===== config.mk =====
export PLATFORM = ihp-sg13g2
export DESIGN_NAME = fetch_queue
export DESIGN_NICKNAME = d
export VERILOG_FILES = /design/src/rtl/fetch_pkg.sv /design/src/rtl/fetch_queue.sv
export SDC_FILE = /design/constraint.sdc
export NUM_CORES = 1
export LEC_CHECK = 0
export BUFFER_PORTS_ARGS = -buffer_cell sg13g2_buf_2
export CAP_MARGIN = 40
export CORE_ASPECT_RATIO = 0.9
export CORE_MARGIN = 18
export CORE_UTILIZATION = 35
export CTS_CLUSTER_DIAMETER = 200
export DETAILED_ROUTE_END_ITERATION = 10
export PLACE_DENSITY = 0.62
export SLEW_MARGIN = 30
export SYNTH_ARGS = -nofsm -noshare
export SYNTH_HDL_FRONTEND = slang
export SYNTH_SLANG_ARGS = --single-unit

===== constraint.sdc =====
create_clock -name clk -period 3.2 [get_ports clk]
set_clock_uncertainty 0.2 [all_clocks]
set_input_delay 0.64 -clock clk [delete_from_list [all_inputs] [get_ports clk]]
set_output_delay 0.64 -clock clk [all_outputs]
set_load 0.02 [all_outputs]

===== src/rtl/fetch_pkg.sv =====
// fetch_pkg: definitions shared by the fetch queue and the decode stage.
//   ADDR_WIDTH    - default PC width in bits
//   INSTR_WIDTH   - default instruction width in bits
//   fetch_entry_t - one queued {pc, instr} pair, as stored and as handed to decode
package fetch_pkg;

    localparam int ADDR_WIDTH  = 12;
    localparam int INSTR_WIDTH = 32;

    typedef struct packed {
        logic [ADDR_WIDTH-1:0]  pc;
        logic [INSTR_WIDTH-1:0] instr;
    } fetch_entry_t;

endpackage : fetch_pkg


===== src/rtl/fetch_queue.sv =====
// fetch_queue: DEPTH-entry circular FIFO of {pc, instr} pairs between the fetch
// stage and decode. It uses valid/ready on both sides, and a flush empties it on
// a branch redirect. The head entry falls through combinationally from storage,
// so the decode stage sees a newly pushed entry one edge after the push.
//
// Ports:
//   clk        in   rising-edge clock
//   reset      in   synchronous active-high reset (highest priority)
//   flush      in   synchronous discard of every entry; push/pop that cycle are dropped
//   in_valid   in   fetch presents an entry
//   in_ready   out  queue has room (depends only on registered occupancy)
//   in_pc      in   PC of the incoming instruction
//   in_instr   in   incoming instruction word
//   out_valid  out  head entry is valid
//   out_ready  in   decode accepts the head entry
//   out_pc     out  PC of the head entry, 0 when empty
//   out_instr  out  instruction of the head entry, 0 when empty
//   count      out  occupancy, 0..DEPTH
//
// DEPTH must be a power of two and at least 2, so that the pointers wrap
// naturally at PTR_W bits. The width parameters must match the fetch_pkg
// defaults, because storage uses fetch_entry_t.
module fetch_queue #(
    parameter int ADDR_WIDTH  = fetch_pkg::ADDR_WIDTH,
    parameter int INSTR_WIDTH = fetch_pkg::INSTR_WIDTH,
    parameter int DEPTH       = 4,
    parameter int PTR_W       = $clog2(DEPTH)
) (
    input  logic                   clk,
    input  logic                   reset,
    input  logic                   flush,
    input  logic                   in_valid,
    output logic                   in_ready,
    input  logic [ADDR_WIDTH-1:0]  in_pc,
    input  logic [INSTR_WIDTH-1:0] in_instr,
    output logic                   out_valid,
    input  logic                   out_ready,
    output logic [ADDR_WIDTH-1:0]  out_pc,
    output logic [INSTR_WIDTH-1:0] out_instr,
    output logic [PTR_W:0]         count
);

    import fetch_pkg::*;

    localparam logic [PTR_W:0]   FULL_COUNT = (PTR_W+1)'(DEPTH);
    localparam logic [PTR_W:0]   COUNT_ONE  = (PTR_W+1)'(1);
    localparam logic [PTR_W-1:0] PTR_ONE    = PTR_W'(1);

    fetch_entry_t     mem_r [DEPTH];
    logic [PTR_W-1:0] head_r;
    logic [PTR_W-1:0] tail_r;
    logic [PTR_W:0]   count_r;
    logic             in_ready_r;
    logic             out_valid_r;

    logic             push_s;
    logic             pop_s;
    logic             write_en_s;
    logic [PTR_W-1:0] head_next_s;
    logic [PTR_W-1:0] tail_next_s;
    logic [PTR_W:0]   count_next_s;
    fetch_entry_t     in_entry_s;
    fetch_entry_t     head_entry_s;

    // Handshake qualification. Both flags come from registers, so in_ready never
    // depends on out_ready and a full queue refuses a push even while popping.
    always_comb begin
        push_s     = in_valid && in_ready_r;
        pop_s      = out_valid_r && out_ready;
        write_en_s = push_s && !flush && !reset;
        in_entry_s = '{pc: in_pc, instr: in_instr};
    end

    // Next pointer/occupancy. Flush overrides any push or pop in the same cycle.
    always_comb begin
        head_next_s  = head_r;
        tail_next_s  = tail_r;
        count_next_s = count_r;
        if (flush) begin
            head_next_s  = '0;
            tail_next_s  = '0;
            count_next_s = '0;
        end else begin
            case ({push_s, pop_s})
                2'b10: begin
                    tail_next_s  = tail_r + PTR_ONE;
                    count_next_s = count_r + COUNT_ONE;
                end
                2'b01: begin
                    head_next_s  = head_r + PTR_ONE;
                    count_next_s = count_r - COUNT_ONE;
                end
                2'b11: begin
                    // Simultaneous push and pop leave the occupancy unchanged.
                    head_next_s = head_r + PTR_ONE;
                    tail_next_s = tail_r + PTR_ONE;
                end
                default: begin
                    head_next_s  = head_r;
                    tail_next_s  = tail_r;
                    count_next_s = count_r;
                end
            endcase
        end
    end

    // Pointer and occupancy state. The ready/valid flags are registered
    // alongside count so that they always agree with it.
    always_ff @(posedge clk) begin
        if (reset) begin
            head_r      <= '0;
            tail_r      <= '0;
            count_r     <= '0;
            in_ready_r  <= 1'b1;
            out_valid_r <= 1'b0;
        end else begin
            head_r      <= head_next_s;
            tail_r      <= tail_next_s;
            count_r     <= count_next_s;
            in_ready_r  <= (count_next_s != FULL_COUNT);
            out_valid_r <= (count_next_s != '0);
        end
    end

    // Entry storage. It is deliberately not reset; validity is tracked by count.
    always_ff @(posedge clk) begin
        if (write_en_s) begin
            mem_r[tail_r] <= in_entry_s;
        end
    end

    // First-word fall-through read of the head. Outputs are zero when the queue is empty.
    always_comb begin
        if (out_valid_r) begin
            head_entry_s = mem_r[head_r];
        end else begin
            head_entry_s = '0;
        end
    end

    // Output assignments.
    always_comb begin
        in_ready  = in_ready_r;
        out_valid = out_valid_r;
        out_pc    = head_entry_s.pc;
        out_instr = head_entry_s.instr;
        count     = count_r;
    end

endmodule : fetch_queue


Word level (Yosys, flattened, before mapping)
Memories as Yosys holds them, arrays and structs flattened. A register that Yosys moved wholly into a read port is not among the register bits.
Index checks and enable logic that the tools add are counted.

word-level totals
  memories kept = 1
  bits in read-only memories = 0
  input bits = 49
  bits in latches = 0
  output and inout bits = 49
  RAM bits = 176
  bits in registers = 9
  logic and storage cells = 31

memories
  name   words  bits a word  rd ports  clocked after memory_dff  wr ports  RTL line           source
  mem_r  4      44           1         1                         1         fetch_queue.sv:49  fetch_entry_t mem_r [DEPTH];

cells by class
  multipliers = 0
  reduce and logical (&&, ||, !) cells = 10
  mux-type cells = 7
  bitwise gates (word level) = 0
  shifts and indexed selects = 0
  eq/ne operators = 4
  $lt $le $gt $ge = 0
  div/mod/pow operators = 0
  add/sub/neg operators = 4

operators with widths
  cell                                                                 number
  44-bit two-way mux                                                   1
  3-bit one-hot mux with 2 select lines                                1
  2-bit OR reduction                                                   3
  2-bit by 1-bit adder with 2-bit output (second input constant)       2
  2-bit == test (second input constant)                                2
  1-bit logical AND                                                    4
  2-bit two-way mux                                                    2
  3-bit by 1-bit adder with 3-bit output (second input constant)       1
  3-bit two-way mux                                                    1
  3-bit != test (second input constant)                                1
  3-bit nonzero test                                                   1
  3-bit by 1-bit subtractor with 3-bit output (second input constant)  1
  2-bit by 1-bit == test with 1-bit output (second input constant)     1
  1-bit logical NOT                                                    2
  1-bit two-way mux                                                    2

Longest topological paths before layout
Gate-level depths: netlist (run 1).

  depth in word-level cells = 5
  depth in mapped cells = 6
  depth with buffers taken out = 4

Worst setup path after synthesis (run 1)
No wires, ideal clock.

  path type = register to output
  start point = register with a tool-made name
  end point = output out_instr[10]
  arrival time = 0.858 ns
  slack = 1.502 ns
  buffers on the path = 2
  stages on the path, launching flop included = 5
  data required time = 2.360 ns
  cell sequence = dfrbpq_1 buf_2 buf_4 mux4_1 and2_1

RTL lines
  element        RTL line           source
  end, declared  fetch_queue.sv:39  output logic [INSTR_WIDTH-1:0] out_instr,

==> flow_metrics.py, run 1 <==
metrics = {
    "run_status": {
        "status": "complete, but fails checks",
        "violations": "max-fanout violations",
    },
    "worst_hold_path": {
        "hp-class": "reg -> reg",
    },
    "detailed_routing": {
        "wl_metal2_mm": 12.72,
        "drcViolationCount": 0,
        "postRouteAntennaNets": 0,
        "wl_metal4_microns": 61,
        "vias": 4843,
        "routedWlPerCell_microns": 28.83,
        "drtIter0Drc": 176,
        "totalWireLength_mm": 25.74,
        "detail_route.first_pass.iterations": 5,
        "metal3_length_mm": 12.96,
        "post_drt_via_cell_ratio": 5.423,
    },
    "yosys": {
        "avgSynthCellArea_sq_um": 29.29,
        "yosysTopAreaCellShare": 0.5770,
        "ys_warn_count": 1,
        "synth_commonest_cells": "dfrbpq_1, mux2_1, and2_1",
        "synth.area.top_cells": "dfrbpq_1, mux2_1, mux4_1, buf_16, and2_1",
        "yosysTopAreaCell": "dfrbpq_1",
        "ys_types": 26,
        "seq_area_frac_synth": 0.5770,
        "yosysMostFrequentCell": "dfrbpq_1",
        "synth-seq-cells": 187,
        "syn_inst": 542,
        "synthesis.area_sq_um": 15880,
        "synth_flop_cell": "dfrbpq_1",
    },
    "placed_design": {
        "place_ws_ns": 0.7185,
        "hpwlAfterDp_mm": 19.07,
        "dpl.cell_count": 839,
        "gp_congestion": 0.5064,
        "place_area_sq_um": 17610,
        "io_buffers": 97,
    },
    "setup_path": {
        "cp_num_buf_inv": 3,
        "crit_path_max_fanout": 8,
        "critPathCaptureType": "primary output",
        "worstPathRequired_ns": 2.36,
        "path_common_cell": "buf_2",
        "path_class": "reg -> out",
        "crit_path_start_kind": "flip-flop",
        "path_delay_family": "buffers and inverters",
        "cp_slowest_cell": "dfrbpq_1",
        "slowest_delay_ns": 0.41,
        "cp_cell_sequence": "buf_2, buf_1, mux4_1, and2_1, buf_2",
        "arrival_ns": 1.74,
    },
    "power_and_ir_drop": {
        "power_mw": 6.307,
        "leakagePower_nw": 1731,
        "ir_drop_v": 0.003124,
        "cellPowerDensity_nw_per_um2": 329.6,
    },
    "final_layout": {
        "fillerInstances": 2621,
        "multiInputGateArea_sq_um": 5768,
        "layout.nets": 939,
        "fin_area_sq_um": 19140,
        "final_cells": 893,
        "syn_to_final_growth_pct": 20.54,
        "antenna_cells": 0,
        "fin_util": 0.4261,
        "drive_gt1_frac": 0.1825,
        "regArea_sq_um": 9161,
    },
    "grt": {
        "top_usage_layer": "Metal2",
        "use_metal3": 0.1026,
        "overflow": 0,
        "grt_max_degree": 17,
        "gr-usage-all-layers": 0.05620,
        "grtUsagemetal2": 0.1240,
        "grt_pass1_wl_mm": 40.03,
        "grt_use_metal4": 0,
        "grt_pass1_vias": 5612,
        "antenna_found_initial": 0,
    },
    "clock_network": {
        "cts_sinks": 187,
        "clk_pin_slew_ns": 0.03,
        "cts_buffers": 49,
        "clock-root-buffer": "buf_8",
        "holdBufCountCts": 0,
        "cts_setup_buffers": 0,
        "cts_max_level": 5,
        "clock_latency_ns": 0.37,
        "ctsResizeCount": 0,
        "tritoncts": "built",
        "cts_buffer_depth": 3,
    },
    "floorplan": {
        "die_h_microns": 238.1,
        "die_w_microns": 260.5,
        "io-pin-count": 98,
        "die_area_sq_um": 62010,
        "core-area_sq_um": 44910,
        "rows": 53,
        "start_util": 0.3535,
        "well_tap_count": 0,
    },
    "timing": {
        "whs_ns": 0.1148,
        "tightestPinTransition_ns": 0.4869,
        "rsz0062_at_grt": "no",
        "drv_fanout": 1,
        "slew_headroom": 0.8058,
        "final-setup-viol-count": 0,
        "layout_min_cycle_time_ns": 2.582,
        "hold_viol": 0,
        "fmax_mhz": 387.3,
        "post-route-worst-setup-slack_ns": 0.6179,
        "tns_ns": 0,
        "drv_slew": 0,
        "fin_crit_sh": 0.8069,
    },
    "job": {
        "maxCapViolCount": 0,
    },
}
-- cells in the final DEF, fill, tap and decap left out, drive strengths merged --
cell type and n:
xor2 2, nor3 2, nand2 4, tiehi 187
inv 7, dfrbpq 187, mux2 176, and2 45
buf 201, nor4 6, nand3 7, a21o 2
nor2 9, nand4 3, a21oi 3, xnor2 4
or2 2, mux4 44, or4 2
-- sequential cells by signal, indices dropped and copies added (netlist names), named ones only --
register / count
mem_r: 176
count: 3
head_r: 2
tail_r: 2
in_ready: 1
out_valid: 1
-- layout make-up --
class                           instances  area share
Timing Repair Buffer                  152     0.06836
Inverter                                2   0.0005689
Tie cell                              187     0.07092
Multi-Input combinational cell        311      0.3014
Sequential cell                       187      0.4787
Clock buffer                           49     0.07860
Clock inverter                          5    0.001422
-- power breakdown --
part	total, mW	internal (mW)	switching, mW
sequential	3.63	3.53	0.0978
combinational	0.445	0.284	0.161
clock	2.23	1.49	0.741
-- final timing paths --
path | endpoint | depth (start not counted) | start | slack (ns)
worst max-delay path | out_instr[21] | 5 | flip-flop | 0.62
worst min-delay path | mem_r[3][33] | 1 | mem_r[3][33] | 0.11
worst max register to register | mem_r[1][7] | 6 | in_ready | 1.36
worst min register to register | mem_r[3][33] | 1 | mem_r[3][33] | 0.11
-- layer usage --
metal,part of all wire,vias up
Metal1,-,2689
Metal5,0,-
Metal3,0.50,12
Metal2,0.49,2142
Metal4,0.0024,0
-- cell families (layout without fill, tap and decap cells) --
group,after synthesis,count (layout),synth area share
multiplexers,220,220,0.3067
flip-flops,187,187,0.5770
AND/OR/NAND/NOR,80,80,0.04777
buffers and inverters,43,208,0.05920
XOR/XNOR,6,6,0.005486
AO/OA/AOI/OAI,5,5,0.003314
other,1,187,0.0004571
Power figures use the tool's default switching activity.
==> run 2: changes to the inputs <==
Settings changed: PLACE_DENSITY 0.62 to 0.64.
Clock period 3.2 ns to 2.2 ns, I/O delays scaled along.
==> flow_metrics.py, run 2 (synthesis gave the netlist of run 1 again) <==
metrics = {
    "floorplan": {
        "io-pin-count": 98,
        "well_tap_count": 0,
        "start_util": 0.3535,
        "die_w_microns": 260.5,
        "die_h_microns": 238.1,
        "core-area_sq_um": 44910,
        "rows": 53,
        "die_area_sq_um": 62010,
    },
    "setup_path": {
        "crit_path_max_fanout": 8,
        "r2r-end": "count[2]",
        "worstPathRequired_ns": 1.56,
        "reg2regPathDepth": 6,
        "critPathCaptureType": "primary output",
        "r2r_slack_ns": 0.66,
        "path_class": "reg -> out",
        "crit_path_start_kind": "flip-flop",
        "r2r-start": "out_valid",
        "arrival_ns": 1.40,
    },
    "timing": {
        "hold_viol": 0,
        "rsz0062_at_grt": "no",
        "fmax_mhz": 490.5,
        "fin_crit_sh": 0.9266,
        "tns_ns": 0,
        "drv_slew": 0,
        "post-route-worst-setup-slack_ns": 0.1614,
        "drv_fanout": 1,
        "tightestPinTransition_ns": 0.2752,
        "layout_min_cycle_time_ns": 2.039,
        "final-setup-viol-count": 0,
        "whs_ns": 0.08374,
        "slew_headroom": 0.8903,
    },
    "clock_network": {
        "clock-root-buffer": "buf_8",
        "clk_pin_slew_ns": 0.03,
        "cts_sinks": 187,
        "tritoncts": "built",
        "cts_buffer_depth": 3,
        "cts_max_level": 5,
        "clock_latency_ns": 0.37,
        "cts_setup_buffers": 0,
        "cts_buffers": 49,
        "holdBufCountCts": 0,
    },
    "placed_design": {
        "place_area_sq_um": 17690,
        "place_ws_ns": 0.3335,
        "io_buffers": 97,
        "hpwlAfterDp_mm": 19.35,
        "dpl.cell_count": 840,
        "gp_congestion": 0.5161,
    },
    "worst_hold_path": {
        "min_to": "mem_r[3][35]",
        "holdCritStartpoint": "in_pc[3]",
        "whs_path_depth": 2,
        "hp-class": "in -> reg",
    },
    "final_layout": {
        "largest_register_ffs": 176,
        "final_common_cell": "tiehi",
        "layout_common_cells": "tiehi, dfrbpq_1, mux2_1",
        "drive_gt1_frac": 0.1980,
        "syn_to_final_growth_pct": 21.11,
        "final_cells": 894,
        "antenna_cells": 0,
        "layout.nets": 940,
        "fin_area_sq_um": 19230,
        "top_register": "mem_r",
        "fin_util": 0.4281,
    },
    "run_status": {
        "violations": "max-fanout violations",
        "status": "complete, but fails checks",
    },
    "grt": {
        "gr-usage-all-layers": 0.05654,
        "grt_max_degree": 17,
        "antenna_found_initial": 0,
        "grt_pass1_wl_mm": 40.35,
        "grt_pass1_vias": 5639,
        "overflow": 0,
    },
    "detailed_routing": {
        "postRouteAntennaNets": 0,
        "drtIter0Drc": 125,
        "vias": 4873,
        "totalWireLength_mm": 26.38,
        "drcViolationCount": 0,
        "detail_route.first_pass.iterations": 4,
        "post_drt_via_cell_ratio": 5.451,
        "routedWlPerCell_microns": 29.51,
    },
    "power_and_ir_drop": {
        "leakagePower_nw": 1733,
        "cellPowerDensity_nw_per_um2": 476.8,
        "power_mw": 9.167,
        "ir_drop_v": 0.003219,
    },
    "job": {
        "maxCapViolCount": 0,
    },
}
==> run 2: what timing repair did <==
item,in CTS,in global routing
gates cloned,0,0
gates resized for setup,1,1
setup endpoints to repair,9,8
pin swaps,0,0
==> run 2: worst max path at each step <==
stage                               end  slack (ns)  cells after the start
after floorplan           out_instr[10]        0.70                      4
after global placement     mem_r[2][14]        0.33                      6
after CTS                 out_instr[12]        0.03                      5
after global routing      out_instr[24]        0.04                      4
final                         out_pc[8]        0.16                      4
after detailed placement   mem_r[2][28]        0.33                      6
==> run 2: cell type report <==
class                      instances  area (sq um)
multi-input combinational        311          5768
fill                            2595         25680
timing repair buffer             153          1395
sequential                       187          9165
tie                              187          1357
clock inverter                     5         27.22
clock buffer                      49          1504
inverter                           2         10.89
==> run 2: power by group <==
group          switching (mW)  total, mW  internal (mW)
logic                   0.245      0.659          0.414
clock network            1.06       3.23           2.16
registers               0.139       5.28           5.14
==> run 2: layer usage <==
layer	vias up	wire, microns	GRT usage
Metal4	2	25	0
Metal2	2156	13580	0.1274
Metal1	2704	-	-
Metal3	11	12770	0.1011
Metal5	-	6	0
==> run 2: critical path: stages, from the launching register on <==
cell and delay, ns:
dfrbpq_2 0.28, buf_2 0.27, mux4_1 0.29, and2_1 0.09, buf_2 0.10
==> run 3: changes to the inputs <==
Settings changed: CORE_UTILIZATION 35 to 30, PLACE_DENSITY 0.64 to 0.58.
==> flow_metrics.py, run 3 (synthesis gave the netlist of run 1 again) <==
metrics = {
    "detailed_routing": {
        "metal3_length_mm": 13.64,
        "detail_route.first_pass.iterations": 4,
        "wl_metal2_mm": 13.67,
        "postRouteAntennaNets": 0,
        "post_drt_via_cell_ratio": 5.428,
        "vias": 4874,
        "totalWireLength_mm": 27.35,
        "drcViolationCount": 0,
        "top_layer": "Metal4",
        "drtIter0Drc": 167,
        "routedWlPerCell_microns": 30.46,
        "wl_metal4_microns": 42,
    },
    "power_and_ir_drop": {
        "ir_drop_v": 0.002117,
        "leakagePower_nw": 2177,
        "cellPowerDensity_nw_per_um2": 477.0,
        "power_mw": 9.187,
    },
    "clock_network": {
        "clk_pin_slew_ns": 0.03,
        "cts_buffers": 49,
        "clock_latency_ns": 0.37,
        "holdBufCountCts": 0,
        "cts_buffer_depth": 3,
        "cts_setup_buffers": 0,
        "clock-root-buffer": "buf_8",
        "tritoncts": "built",
        "ctsResizeCount": 0,
        "cts_max_level": 5,
        "cts_sinks": 187,
    },
    "floorplan": {
        "core-area_sq_um": 52120,
        "io-pin-count": 98,
        "die_w_microns": 278.5,
        "die_h_microns": 254.2,
        "well_tap_count": 0,
        "rows": 57,
        "die_area_sq_um": 70800,
        "start_util": 0.3046,
    },
    "worst_hold_path": {
        "hp-class": "in -> reg",
    },
    "final_layout": {
        "syn_to_final_growth_pct": 21.33,
        "layout_common_cells": "tiehi, dfrbpq_1, mux2_1",
        "final_cells": 898,
        "final_common_cell": "tiehi",
        "top_register": "mem_r",
        "drive_gt1_frac": 0.1993,
        "antenna_cells": 0,
        "largest_register_ffs": 176,
        "layout.nets": 944,
        "fillerInstances": 3183,
    },
    "placed_design": {
        "hpwlAfterDp_mm": 20.25,
        "io_buffers": 97,
        "place_ws_ns": 0.3295,
        "dpl.cell_count": 844,
        "gp_congestion": 0.5055,
    },
    "timing": {
        "rsz0062_at_grt": "no",
        "drv_slew": 0,
        "layout_min_cycle_time_ns": 2.008,
        "fmax_mhz": 497.9,
        "fin_crit_sh": 0.9129,
        "hold_viol": 0,
        "post-route-worst-setup-slack_ns": 0.1915,
        "drv_fanout": 1,
        "slew_headroom": 0.8849,
        "tightestPinTransition_ns": 0.2885,
        "whs_ns": 0.08532,
        "tns_ns": 0,
        "final-setup-viol-count": 0,
    },
    "grt": {
        "grt_pass1_wl_mm": 41.80,
        "grt_pass1_vias": 5678,
        "gr-usage-all-layers": 0.05195,
        "antenna_found_initial": 0,
        "overflow": 0,
        "grt_max_degree": 17,
    },
    "setup_path": {
        "critPathCaptureType": "primary output",
        "crit_path_start_kind": "flip-flop",
        "worstPathRequired_ns": 1.56,
        "path_class": "reg -> out",
        "arrival_ns": 1.37,
        "crit_path_max_fanout": 6,
    },
    "job": {
        "maxCapViolCount": 0,
    },
    "run_status": {
        "status": "complete, but fails checks",
        "violations": "max-fanout violations",
    },
}
==> run 3: cell count changes in the layout (fill, tap and decap cells not counted) <==
cell / previous run / this run
buf_4: 1 / 4
buf_8: 37 / 36
buf_1: 31 / 33
==> run 3: where the power goes <==
part	switching [mW]	internal (mW)	total [mW]
logic	0.246	0.414	0.661
clock network	1.08	2.16	3.25
registers	0.136	5.14	5.28
total	1.47	7.72	9.19
==> run 3: path summary, 6_finish.rpt <==
check | cells after the start | start | slack [ns] | endpoint
setup / recovery | 4 | flip-flop | 0.19 | out_pc[3]
hold / removal | 2 | in_instr[20] | 0.09 | mem_r[3][20]
setup reg to reg | 6 | in_ready | 0.70 | mem_r[1][23]
hold reg to reg | 1 | mem_r[1][13] | 0.12 | mem_r[1][13]
==> run 3: stage by stage <==
| step | instance area, sq um | utilization |
|---|---|---|
| after floorplan | 17230 | - |
| after global placement | 17710 | 0.3398 |
| after detailed placement | 17710 | 0.3398 |
| after CTS | 19250 | 0.3692 |
| after global routing | 19260 | 0.3695 |
| final | 19260 | 0.3695 |
==> run 3: routing by layer <==
layer / track usage / up-vias
Metal5: 0 / -
Metal4: 0 / 0
Metal3: 0.09485 / 6
Metal2: 0.1143 / 2168
Metal1: - / 2700
==> run 3: area by class of cell <==
class	count	area, sq um	area share
flip-flops and latches	187	9165	0.4758
repair buffers	157	1430	0.07423
tie cells	187	1357	0.07046
multi-input cells	311	5768	0.2995
clock inverters	5	27.22	0.001413
clock buffers	49	1504	0.07809
inverters	2	10.89	0.0005652
==> run 3: critical path, stage by stage, from the launching register on <==
cell,delay (ns)
dfrbpq_2,0.28
buf_2,0.23
mux4_1,0.27
and2_1,0.11
buf_2,0.11
